$ cat src/rtl/memory_access_pkg.sv
// memory_access_pkg: shared opcode, funct3, fault and state definitions for the memory-access stage
package memory_access_pkg;
  localparam logic [6:0] OP_LOAD  = 7'b0000011;
  localparam logic [6:0] OP_STORE = 7'b0100011;
  localparam logic [2:0] F3_B  = 3'b000;
  localparam logic [2:0] F3_H  = 3'b001;
  localparam logic [2:0] F3_W  = 3'b010;
  localparam logic [2:0] F3_BU = 3'b100;
  localparam logic [2:0] F3_HU = 3'b101;
  typedef enum logic [1:0] {FAULT_NONE = 2'b00, FAULT_MISALIGN = 2'b01, FAULT_BUS = 2'b10} mem_fault_e;
  typedef enum logic [1:0] {S_IDLE, S_REQ, S_WAIT, S_DONE} state_e;
  // Unsupported funct3 is reported in the same class as a misaligned access.
  function automatic logic mem_bad(input logic [6:0] op, input logic [2:0] f3, input logic [1:0] off);
    return (op == OP_STORE ? (f3[2] || f3[1:0] == 2'b11) : (f3 == 3'b011 || f3[2:1] == 2'b11))
        || (f3[1:0] == 2'b01 && off[0]) || (f3[1:0] == 2'b10 && off != 2'b00);
  endfunction
endpackage

$ cat src/rtl/load_store_align.sv
// load_store_align: combinational store lane placement and load byte/halfword extraction with extension
// Ports: off_i byte offset, funct3_i size/sign, store_data_i rs2, load_word_i read word,
//        wstrb_o/wdata_o store lanes, load_data_o aligned and extended load value.
module load_store_align
  import memory_access_pkg::*;
(
  input  logic [1:0]  off_i,
  input  logic [2:0]  funct3_i,
  input  logic [31:0] store_data_i,
  input  logic [31:0] load_word_i,
  output logic [3:0]  wstrb_o,
  output logic [31:0] wdata_o,
  output logic [31:0] load_data_o
);
  logic [31:0] shifted;
  logic [7:0]  b;
  logic [15:0] h;
  always_comb begin
    wstrb_o = funct3_i[1:0] == 2'b00 ? 4'b0001 << off_i : funct3_i[1:0] == 2'b01 ? 4'b0011 << off_i : 4'b1111;
    wdata_o = funct3_i[1:0] == 2'b00 ? {4{store_data_i[7:0]}} : funct3_i[1:0] == 2'b01 ? {2{store_data_i[15:0]}} : store_data_i;
    shifted = load_word_i >> {off_i, 3'b000};
    b = shifted[7:0];
    h = shifted[15:0];
    load_data_o = funct3_i == F3_B  ? {{24{b[7]}}, b} :
                  funct3_i == F3_H  ? {{16{h[15]}}, h} :
                  funct3_i == F3_BU ? {24'b0, b} :
                  funct3_i == F3_HU ? {16'b0, h} : load_word_i;
  end
endmodule

$ cat src/rtl/memory_access.sv
// memory_access: pipeline stage performing one data-memory transaction per load/store ahead of write-back
// Ports: in_* execute-stage instruction (valid/ready), mem_req_* request channel (valid/ready),
//        mem_resp_* response channel (valid only), out_* registered result to write-back (valid/ready).
module memory_access
  import memory_access_pkg::*;
#(
  parameter int XLEN         = 32,
  parameter int RESP_TIMEOUT = 64
) (
  input  logic            clk,
  input  logic            reset,
  input  logic            in_valid,
  output logic            in_ready,
  input  logic [6:0]      in_opcode,
  input  logic [2:0]      in_funct3,
  input  logic [XLEN-1:0] in_alu_result,
  input  logic [XLEN-1:0] in_store_data,
  input  logic [4:0]      in_dest_reg,
  output logic            mem_req_valid,
  input  logic            mem_req_ready,
  output logic [XLEN-1:0] mem_req_addr,
  output logic            mem_req_we,
  output logic [3:0]      mem_req_wstrb,
  output logic [XLEN-1:0] mem_req_wdata,
  input  logic            mem_resp_valid,
  input  logic [XLEN-1:0] mem_resp_rdata,
  output logic            out_valid,
  input  logic            out_ready,
  output logic [6:0]      out_opcode,
  output logic [XLEN-1:0] out_alu_result,
  output logic [XLEN-1:0] out_loaded_data,
  output logic [4:0]      out_dest_reg,
  output logic [1:0]      out_fault
);
  localparam int CW = $clog2(RESP_TIMEOUT);
  localparam logic [CW-1:0] CNT_MAX = CW'(RESP_TIMEOUT - 1);
  state_e          state_q, state_d;
  mem_fault_e      fault_q, fault_d;
  logic [6:0]      opcode_q, opcode_d;
  logic [2:0]      f3_q, f3_d;
  logic [XLEN-1:0] alu_q, alu_d, sd_q, sd_d, ldata_q, ldata_d;
  logic [4:0]      rd_q, rd_d;
  logic [CW-1:0]   cnt_q, cnt_d;
  logic [3:0]      wstrb;
  logic [XLEN-1:0] wdata, ld_aligned;
  logic            mem_op, bad;
  load_store_align u_align (
    .off_i(alu_q[1:0]),
    .funct3_i(f3_q),
    .store_data_i(sd_q),
    .load_word_i(mem_resp_rdata),
    .wstrb_o(wstrb),
    .wdata_o(wdata),
    .load_data_o(ld_aligned)
  );
  assign in_ready        = state_q == S_IDLE || (state_q == S_DONE && out_ready);
  assign mem_req_valid   = state_q == S_REQ;
  assign mem_req_we      = mem_req_valid && opcode_q == OP_STORE;
  assign mem_req_addr    = mem_req_valid ? {alu_q[XLEN-1:2], 2'b00} : '0;
  assign mem_req_wstrb   = mem_req_we ? wstrb : '0;
  assign mem_req_wdata   = mem_req_we ? wdata : '0;
  assign out_valid       = state_q == S_DONE;
  assign out_opcode      = opcode_q;
  assign out_alu_result  = alu_q;
  assign out_loaded_data = ldata_q;
  assign out_dest_reg    = fault_q == FAULT_NONE ? rd_q : 5'd0;
  assign out_fault       = fault_q;
  assign mem_op          = in_opcode == OP_LOAD || in_opcode == OP_STORE;
  assign bad             = mem_bad(in_opcode, in_funct3, in_alu_result[1:0]);
  always_comb begin
    state_d  = state_q;
    fault_d  = fault_q;
    opcode_d = opcode_q;
    f3_d     = f3_q;
    alu_d    = alu_q;
    sd_d     = sd_q;
    rd_d     = rd_q;
    ldata_d  = ldata_q;
    cnt_d    = cnt_q;
    if (in_valid && in_ready) begin
      opcode_d = in_opcode;
      f3_d     = in_funct3;
      alu_d    = in_alu_result;
      sd_d     = in_store_data;
      rd_d     = in_dest_reg;
      ldata_d  = '0;
      cnt_d    = '0;
      fault_d  = FAULT_NONE;
      state_d  = S_DONE;
      if (mem_op && bad) fault_d = FAULT_MISALIGN;
      else if (mem_op) state_d = S_REQ;
    end else begin
      case (state_q)
        S_REQ:
          if (mem_req_ready) begin
            state_d = S_WAIT;
            cnt_d   = '0;
          end else if (cnt_q == CNT_MAX) begin
            state_d = S_DONE;
            fault_d = FAULT_BUS;
          end else cnt_d = cnt_q + 1'b1;
        S_WAIT:
          if (mem_resp_valid) begin
            state_d = S_DONE;
            ldata_d = opcode_q == OP_LOAD ? ld_aligned : '0;
          end else if (cnt_q == CNT_MAX) begin
            state_d = S_DONE;
            fault_d = FAULT_BUS;
          end else cnt_d = cnt_q + 1'b1;
        S_DONE: if (out_ready) state_d = S_IDLE;
        default: ;
      endcase
    end
  end
  always_ff @(posedge clk) begin
    if (reset) begin
      state_q  <= S_IDLE;
      fault_q  <= FAULT_NONE;
      opcode_q <= '0;
      f3_q     <= '0;
      alu_q    <= '0;
      sd_q     <= '0;
      rd_q     <= '0;
      ldata_q  <= '0;
      cnt_q    <= '0;
    end else begin
      state_q  <= state_d;
      fault_q  <= fault_d;
      opcode_q <= opcode_d;
      f3_q     <= f3_d;
      alu_q    <= alu_d;
      sd_q     <= sd_d;
      rd_q     <= rd_d;
      ldata_q  <= ldata_d;
      cnt_q    <= cnt_d;
    end
  end
endmodule

$ cat config.mk
export PLATFORM = ihp-sg13g2
export DESIGN_NAME = memory_access
export DESIGN_NICKNAME = d
export VERILOG_FILES = /design/src/rtl/memory_access_pkg.sv /design/src/rtl/load_store_align.sv /design/src/rtl/memory_access.sv
export SDC_FILE = /design/constraint.sdc
export NUM_CORES = 1
export LEC_CHECK = 0
export BUFFER_PORTS_ARGS = -buffer_cell sg13g2_buf_2
export CAP_MARGIN = 10
export CORE_MARGIN = 20
export CORE_UTILIZATION = 56
export DETAILED_ROUTE_END_ITERATION = 12
export GPL_TIMING_DRIVEN = 0
export PLACE_DENSITY = 0.86
export REMOVE_ABC_BUFFERS = 1
export SLEW_MARGIN = 20
export SYNTH_ARGS = -nofsm -noshare
export SYNTH_HDL_FRONTEND = slang
export SYNTH_HIERARCHICAL = 1
export SYNTH_SLANG_ARGS = --single-unit
$ cat constraint.sdc
create_clock -name clk -period 2.22 [get_ports clk]
set_input_delay 0.111 -clock clk [delete_from_list [all_inputs] [get_ports clk]]
set_output_delay 0.111 -clock clk [all_outputs]
set_load 0.1 [all_outputs]
Word level (Yosys, flattened, before mapping)
Cells that the tools add are included.
Widths: inputs -> output; s select.
{ "totals": {"output_inout_bits": 150, "input_bits": 117, "ff_bits": 121} }
{ "op_classes": {"n_mux": 32, "reduce_logical": 25, "n_eq_ne": 21, "addsub": 1, "n_shift": 3} }
{ "op_table": {"columns": ["op", "n"], "rows": [
  ["$mux 32", 9],
  ["$shr 32x5->16", 1],
  ["$mux 2", 11],
  ["$mux 6", 3],
  ["$eq 7x2->1 const B", 2],
  ["$eq 7x6->1 const B", 2],
  ["$mux 4", 3],
  ["$pmux 6 s2", 1],
  ["$eq 2x2->1 const B", 5],
  ["$add 6x1->6 const B", 1],
  ["$eq 2x1->1 const B", 3],
  ["$eq 3x3->1 const B", 2],
  ["$eq 6x6->1 const B", 1],
  ["$logic_and 1x1->1", 6],
  ["$logic_not 2->1", 3],
  ["$logic_or 1x1->1", 6],
  ["$pmux 2 s3", 1],
  ["$reduce_and 2->1", 3],
  ["$mux 5", 1],
  ["$pmux 2 s2", 1],
  ["$reduce_bool 2->1", 2],
  ["$reduce_bool 4->1", 1],
  ["$shl 1x2->4 const A", 1],
  ["$shl 2x2->4 const A", 1],
  ["11 further kinds", 12]
]} }

Longest topological paths before layout
Gate-level depths: netlist (run 1).
{ "depth": {"word_depth": 8, "ltp_mapped": 9, "depth_no_buf": 6} }

Hierarchy
The synthesis (run 1) kept the hierarchy.
{ "modules_own_cells": {"columns": ["module", "cells_per_inst", "n_inst", "area_each_um2"], "rows": [
  ["memory_access", 628, 1, 10549.4],
  ["load_store_align", 179, 1, 1993.1]
]} }

Least setup slack after synthesis (run 1)
No wires, ideal clock.
{ "synth_timing": {"kind": "register to register", "from": "register state_q[0]", "to": "register fault_q[0] (netlist: out_fault[0])", "slack_ns": 0.496, "path_stages_with_launch": 10, "arrival_time_ns": 1.598, "t_required_ns": 2.094, "path_cell_list": "dfrbpq_1 buf_16 nand2_2 inv_1 a21o_1 nand2_2 buf_8 buf_8 nand3_1 a21oi_1"} }
{ "synth_via": {"elab_chain_cells": 6, "word_cells_on_any_way": 13, "cone_classes": "eq/ne (5); mux (2); reduce/logical (6)"} }
{ "synth_lines": {"columns": ["item", "line_no", "source"], "rows": [
  ["start, declared", "memory_access.sv:37", "state_e state_q, state_d;"],
  ["start signal, assigned", "memory_access.sv:127", "state_q <= state_d;"],
  ["$eq 2x2->1 (*)", null, null],
  ["via out_valid", "memory_access.sv:27", "output logic out_valid,"],
  ["$logic_and 1x1->1 (*)", "memory_access.sv:56", "assign in_ready = state_q == S_IDLE || (state_q == S_DONE && out_ready);"],
  ["$logic_or 1x1->1 (*)", "memory_access.sv:56", null],
  ["via in_ready", "memory_access.sv:13", "output logic in_ready,"],
  ["$logic_and 1x1->1 (*)", "memory_access.sv:80", "if (in_valid && in_ready) begin"],
  ["$ne 3x3->1 (no source line) (tied with other cells)", null, null],
  ["$reduce_and 3->1 (no source line)", null, null],
  ["end signal, assigned", "memory_access.sv:128", "fault_q <= fault_d;"],
  ["end, declared", "memory_access.sv:38", "mem_fault_e fault_q, fault_d;"]
]} }
Mark *: on every way through the listed nets, which the timed path passes. The rest lies on a longest branch.
A chain may end at the register's enable or synchronous reset.

Final worst setup path (run 1)
{ "layout_timing": {"from": "register state_q[1]", "to": "output mem_req_wdata[12]"} }
{ "layout_via": {"elab_chain_cells": 3} }
{ "layout_lines": {"columns": ["item", "line_no", "source"], "rows": [
  ["$eq 2x1->1", "memory_access.sv:57", "assign mem_req_valid = state_q == S_REQ;"],
  ["$logic_and 1x1->1", "memory_access.sv:58", "assign mem_req_we = mem_req_valid && opcode_q == OP_STORE;"],
  ["$mux 32", "memory_access.sv:61", "assign mem_req_wdata = mem_req_we ? wdata : '0;"],
  ["end, declared", "memory_access.sv:24", "output logic [XLEN-1:0] mem_req_wdata,"]
]} }
Every way passes these cells.

==> results of run 1 <==
[power by group through the flow]
stage	sequential (mW)	clock [mW]	combinational, mW
finish	3.16	3.09	1.11
global route	3.17	3.20	1.17
CTS	3.15	3.01	1.05
detailed placement	3.18	0	0.951
global placement	3.20	0	0.852
floorplan	3.35	0	0.440
[layout make-up]
class | instances | share of cell area, %
timing repair buffer | 447 | 24.31
sequential | 121 | 32.08
clock buffer | 49 | 8.140
multi-input combinational | 594 | 30.08
clock inverter | 7 | 0.2062
tie | 123 | 4.831
inverter | 12 | 0.3535
[worst reg2reg max path: stages (launching register included)]
cell and delay (ns):
dfrbpq_1 0.19, buf_1 0.18, and4_1 0.19, a21o_1 0.08
buf_1 0.13, buf_1 0.15, buf_1 0.22, or2_1 0.15
buf_1 0.22, buf_2 0.19, buf_1 0.18, a221oi_1 0.07
[cells in the mapped netlist, types with 2 or more instances]
master and instances:
buf_1 37, nor2b_1 12, a22oi_1 59, nor3_1 4, buf_2 16, a21o_1 28, nand2b_1 7, buf_4 5
a21oi_1 96, or2_1 4, a221oi_1 2, nor4_1 3, mux2_1 25, nand2_1 173, inv_1 12, buf_8 19
o21ai_1 33, and2_1 76, nand3_1 9, nand2_2 3, nor2b_2 3, nor2_1 45, nor4_2 2, and4_1 4
dfrbpq_1 121
[registers in the layout, indices dropped and copies added (netlist names)]
| name | cells |
|---|---|
| out_alu_result | 32 |
| out_loaded_data | 32 |
| sd_q | 32 |
| out_opcode | 7 |
| cnt_q | 6 |
| rd_q | 5 |
| f3_q | 3 |
| out_fault | 2 |
| state_q | 2 |
[cells by family (layout without fill, tap and decap cells)]
family / Yosys count / after routing
simple gates: 350 / 350
compound gates: 218 / 218
flops: 121 / 121
buf+inv: 90 / 515
mux: 26 / 26
other cells: 2 / 123
[what timing repair did]
item                                   CTS  global route
resized for setup                        0             6
hold buffers                            80             2
endpoints found under the hold margin   80             2
setup endpoints to repair                0            16
[routing by layer]
metal | global-route usage, % | up-vias
Metal1 | - | 3794
Metal4 | 3.259 | 6
Metal3 | 19.95 | 687
Metal5 | 0 | -
Metal2 | 42.60 | 4033
[path summary, 6_finish.rpt]
path	slack, ns	from	endpoint
setup / recovery	0.07	state_q[1]$_SDFFE_PP0P_	mem_req_wdata[12]
hold / removal	0.02	in_valid	state_q[0]$_SDFFE_PP0P_
hold reg to reg	0.30	sd_q[27]$_SDFFE_PP0P_	sd_q[27]$_SDFFE_PP0P_
setup reg to reg	0.14	state_q[0]$_SDFFE_PP0P_	cnt_q[3]$_SDFFE_PP0P_
[per-stage QoR]
stage | TNS [ns] | instances
5_1_grt | -0.04761 | 1353
6_report | 0 | 1353
3_3_place_gp | -22.76 | 1114
3_5_place_dp | 0 | 1215
4_1_cts | 0 | 1351
2_1_floorplan | -4.679 | 850
==> flow_metrics.tcl, run 1 <==
set metrics [dict create \
    cts_tree "built" \
    ys_types 34 \
    status "complete, but fails checks" \
    cp_num_cells 9 \
    path_class "register to output port" \
    core-area_um2 21440 \
    power.density_nw_per_um2 398.1 \
    fin_crit_ns 2.147 \
    critPathLaunchType "register" \
    grt_pass1_wl_mm 62.58 \
    gr-usage-all-layers_pct 15.67 \
    die_area_um2 35970 \
    violations "fanout limit" \
    ios 267 \
    fin_crit_sh_pct 96.71 \
    regArea_um2 5928 \
    cts_max_path_buffers 3 \
    synth.area.top_cells "dfrbpq_1 47%, nand2_1 10%, a21oi_1 6.9%, and2_1 5.5%, a22oi_1 5.1%" \
    wl_metal4_mm 5.554 \
    areaGrowthSynthToFinish_pct 47.29 \
    finalSetupViolCount 0 \
    irDropWorstVdd_mv 9.499 \
    die_h_um 189.7 \
    grt_pass1_vias 7905 \
    cp_data_required_time_ns 2.11 \
    netSwitchingPower_mw 1.737 \
    nets 1465 \
    via_count 8520 \
    pwr-share-comb_pct 15.0 \
    muxShareOfSynthArea_pct 3.920 \
    cts_root_buffer "buf_8" \
    antenna_found_initial 0 \
    cp_max_fo 8 \
    fin_ws_ns 0.07294 \
    cap_violations 0 \
    yosys.area.top_type "dfrbpq_1" \
    wirelength_mm 43.73 \
    synth_compound_area_share_pct 17.50 \
    worstSkewPairLatency_ns 0.39 \
    cp.arrival_ns 2.04 \
    stdcell_area_um2 18480 \
    numCtsBuffers 49 \
    path_clk_slew_ns 0.03 \
    netlist_area_um2 12540 \
    p_total_mw 7.356 \
    yosysWarnings 4 \
    finalHoldViolations 0 \
    layout-drive-gt1-share_pct 24.02 \
    slowest_stage "dfrbpq_1" \
    clock-skew-final_ns 0.03081 \
    internal_power_mw 5.619 \
    hold_path.class "input port to register" \
    first_pass_iters 4 \
    drtIter0Drc 868 \
    ys_seq_area_share_pct 47.26 \
    metal3_wirelength_mm 16.15 \
    grt_max_degree 17 \
    synth.top_cell.area_share_pct 47.26 \
    fillers 705 \
    syn_inst 807 \
    final_cell_mix "262 x buf_2, 173 x nand2_1, 121 x dfrbpq_1, 121 x tiehi, 99 x buf_1" \
    tap_cells 0 \
    ys.flop_type "dfrbpq_1" \
    crit_path_cell_trace "nor2b_2 -> buf_1 -> buf_1 -> and3_1 -> buf_1 -> buf_1 -> buf_2 -> and2_1 -> buf_2" \
    utilization_pct 86.17 \
    slew_violations 0 \
    fmaxAchievable_mhz 465.8 \
    htreeDepth 5 \
    max_slew_margin_pct 85.01 \
    top_layer_used "Metal5" \
    pwr-share-clk_pct 42.0 \
    drc 0 \
    synth_comb_area_leader "simple AND/OR/NAND/NOR gates" \
    layout_commonest_cell "buf_2" \
    diodes 0 \
    cts_setup_buffers 0 \
    ys_ff_latch 121 \
    yosys.area_share.simple_pct 22.87 \
    wire_per_inst_um 32.32 \
    synth_xor_area_share_pct 0 \
    start_util_pct 58.50 \
    multiInputGateArea_um2 5558 \
    whs_ns 0.02378 \
    swShare_pct 23.61 \
    r2r_cells 11 \
    grt-ovfl-total 0 \
    cp_common_cell "buf_1" \
    worstMarginPinSlew_ns 0.3759 \
    cts_sinks 121 \
    hold_depth 3 \
    p_leak_nw 363.0 \
    path_buf_inv 6 \
    placed_area_um2 15570 \
    avgSynthCellArea_um2 15.54 \
    worst_path_largest_cell_delay_ns 0.25 \
    path_delay_family "buffers and inverters" \
    metal2_length_mm 22.00 \
    pwr-share-seq_pct 43.0 \
    final_antenna_net_count 0 \
    routed_via_density 6.297 \
    hpwlAfterDp_mm 27.95 \
    drv_fanout 1 \
    rows 38 \
    die_x_um 189.7 \
    cp-end-kind "output port" \
    dp_slack_ns 0.1772 \
    io_buffers 264 \
    gp_congestion 0.6211 \
]
(Power assumes the default switching activity.)
==> run 2: changes to the inputs <==
--- a/config.mk
+++ b/config.mk
@@ -12,6 +12,7 @@
 export DETAILED_ROUTE_END_ITERATION = 12
 export GPL_TIMING_DRIVEN = 0
 export PLACE_DENSITY = 0.86
+export RECOVER_POWER = 25
 export REMOVE_ABC_BUFFERS = 1
 export SLEW_MARGIN = 20
 export SYNTH_ARGS = -nofsm -noshare
==> run 2 against run 1 <==
The flow still finishes with violations (fanout limit). Sequential share of layout area up 0.21 points. Clock skew down 0.0018 ns. Final cell count unchanged. Flip-flop and latch count unchanged. Combinational power about the same.
==> flow_metrics.tcl, run 2 (synthesis gave the netlist of run 1 again) <==
set metrics [dict create \
    hp-start "in_valid" \
    die_area_um2 35970 \
    max_slew_margin_pct 81.62 \
    cp_common_cell "buf_1" \
    r2r_cells 11 \
    status "complete, but fails checks" \
    core-area_um2 21440 \
    hpwlAfterDp_mm 27.95 \
    layout-drive-gt1-share_pct 19.14 \
    diodes 0 \
    violations "fanout limit" \
    wl_metal4_mm 5.392 \
    min_to "state_q[0]$_SDFFE_PP0P_" \
    metal2_length_mm 22.14 \
    slowest_stage "dfrbpq_1" \
    wirelength_mm 43.71 \
    crit_path_cell_trace "nor2b_2 -> buf_1 -> buf_1 -> and3_1 -> buf_1 -> buf_1 -> buf_2 -> and2_1 -> buf_2" \
    final_antenna_net_count 0 \
    gp_congestion 0.6211 \
    path_delay_family "buffers and inverters" \
    via_count 8489 \
    cp-end-kind "output port" \
    htreeDepth 5 \
    rr_endpoint "cnt_q[3]$_SDFFE_PP0P_" \
    wire_per_inst_um 32.31 \
    ios 267 \
    cts_setup_buffers 0 \
    utilization_pct 85.62 \
    drtIter0Drc 833 \
    routed_via_density 6.274 \
    path_clk_slew_ns 0.03 \
    cap_violations 0 \
    io_buffers 264 \
    nets 1465 \
    cp_max_fo 8 \
    slew_violations 0 \
    cts_sinks 121 \
    pwr-share-seq_pct 43.0 \
    finalSetupViolCount 0 \
    swShare_pct 23.66 \
    hold_path.class "input port to register" \
    worst_path_largest_cell_delay_ns 0.26 \
    worstMarginPinSlew_ns 0.4609 \
    grt-ovfl-total 0 \
    gr-usage-all-layers_pct 15.67 \
    pwr-share-clk_pct 42.1 \
    reg2reg_from "state_q[0]$_SDFFE_PP0P_" \
    layout_commonest_cell "buf_2" \
    antenna_found_initial 0 \
    numCtsBuffers 49 \
    first_pass_iters 5 \
    tap_cells 0 \
    critPathLaunchType "register" \
    start_util_pct 58.50 \
    fin_ws_ns 0.06462 \
    pwr-share-comb_pct 14.9 \
    regToRegSetupSlack_ns 0.17 \
    fmaxAchievable_mhz 464.0 \
    grt_max_degree 17 \
    power.density_nw_per_um2 400.3 \
    cts_max_path_buffers 3 \
    worstSkewPairLatency_ns 0.39 \
    metal3_wirelength_mm 16.17 \
    grt_pass1_vias 7905 \
    fin_crit_ns 2.155 \
    finalHoldViolations 0 \
    cp_data_required_time_ns 2.11 \
    drc 0 \
    cp.arrival_ns 2.04 \
    areaGrowthSynthToFinish_pct 46.34 \
    die_h_um 189.7 \
    grt_pass1_wl_mm 62.58 \
    setup_tns_ns 0 \
    drv_fanout 1 \
    rows 38 \
    internal_power_mw 5.609 \
    p_leak_nw 359.6 \
    cts_tree "built" \
    die_x_um 189.7 \
    final_cell_mix "196 x buf_2, 173 x nand2_1, 165 x buf_1" \
    path_buf_inv 6 \
    path_class "register to output port" \
    fin_crit_sh_pct 97.09 \
    hold_depth 3 \
    cts_root_buffer "buf_8" \
    clock-skew-final_ns 0.02905 \
    netSwitchingPower_mw 1.739 \
    dp_slack_ns 0.1772 \
    irDropWorstVdd_mv 9.444 \
]
run 2: cell types whose count changed in the layout (fill, tap and decap cells not counted):
cell,change
buf_1,+66
buf_2,-66
run 2: stage by stage:
stage / hold slack, ns / cell area, um2 / instances / power, mW
2_1_floorplan: 0.1637 / 12440 / 850 / 3.795
3_3_place_gp: 0.2815 / 14840 / 1114 / 4.053
3_5_place_dp: 0.2839 / 15570 / 1215 / 4.126
4_1_cts: 0.008760 / 18420 / 1351 / 7.217
5_1_grt: -0.004143 / 18360 / 1353 / 7.529
6_report: 0.02698 / 18360 / 1353 / 7.348
run 2: final cells by class:
class,instances,area [um2]
clock buffers,49,1504
clock inverters,7,38.10
fillers,748,3084
inverters,12,65.32
multi-input cells,594,5558
flip-flops and latches,121,5928
tie cells,123,892.7
repair buffers,447,4373
run 2: layer usage:
layer,global-route usage [%],part of all wire [%]
Metal5,0,0.018
Metal4,3.259,12
Metal3,19.95,37
Metal2,42.60,51
run 2: what timing repair did:
item,4_1_cts,5_1_grt
endpoints found under the hold margin,80,2
hold buffers,80,2
setup endpoints to repair,0,16
gates resized for setup,0,6
run 2: worst max-delay path by stage:
stage,startpoint,to,slack (ns),cells after the start
floorplan,state_q[0]$_SDFFE_PP0P_,mem_req_wdata[0],-0.13,3
global placement,state_q[0]$_SDFFE_PP0P_,cnt_q[4]$_SDFFE_PP0P_,-0.63,4
detailed placement,state_q[0]$_SDFFE_PP0P_,cnt_q[3]$_SDFFE_PP0P_,0.18,11
CTS,state_q[1]$_SDFFE_PP0P_,mem_req_wstrb[0],0.005,9
global route,state_q[1]$_SDFFE_PP0P_,mem_req_wdata[28],-0.02,9
finish,state_q[1]$_SDFFE_PP0P_,mem_req_wdata[12],0.06,9
run 2: worst reg2reg max path: stages, from the launching register on:
cell and delay (ns):
dfrbpq_1 0.19, buf_1 0.18, and4_1 0.19, a21o_1 0.08
buf_1 0.12, buf_1 0.15, buf_1 0.21, or2_1 0.14
buf_1 0.22, buf_2 0.19, buf_1 0.18, a221oi_1 0.07
run 2: power by group through the flow:
stage	combinational, mW	sequential [mW]	clock [mW]
after floorplan	0.440	3.35	0
after global placement	0.852	3.20	0
after detailed placement	0.951	3.18	0
after CTS	1.05	3.15	3.01
after global routing	1.16	3.17	3.20
final	1.10	3.16	3.09
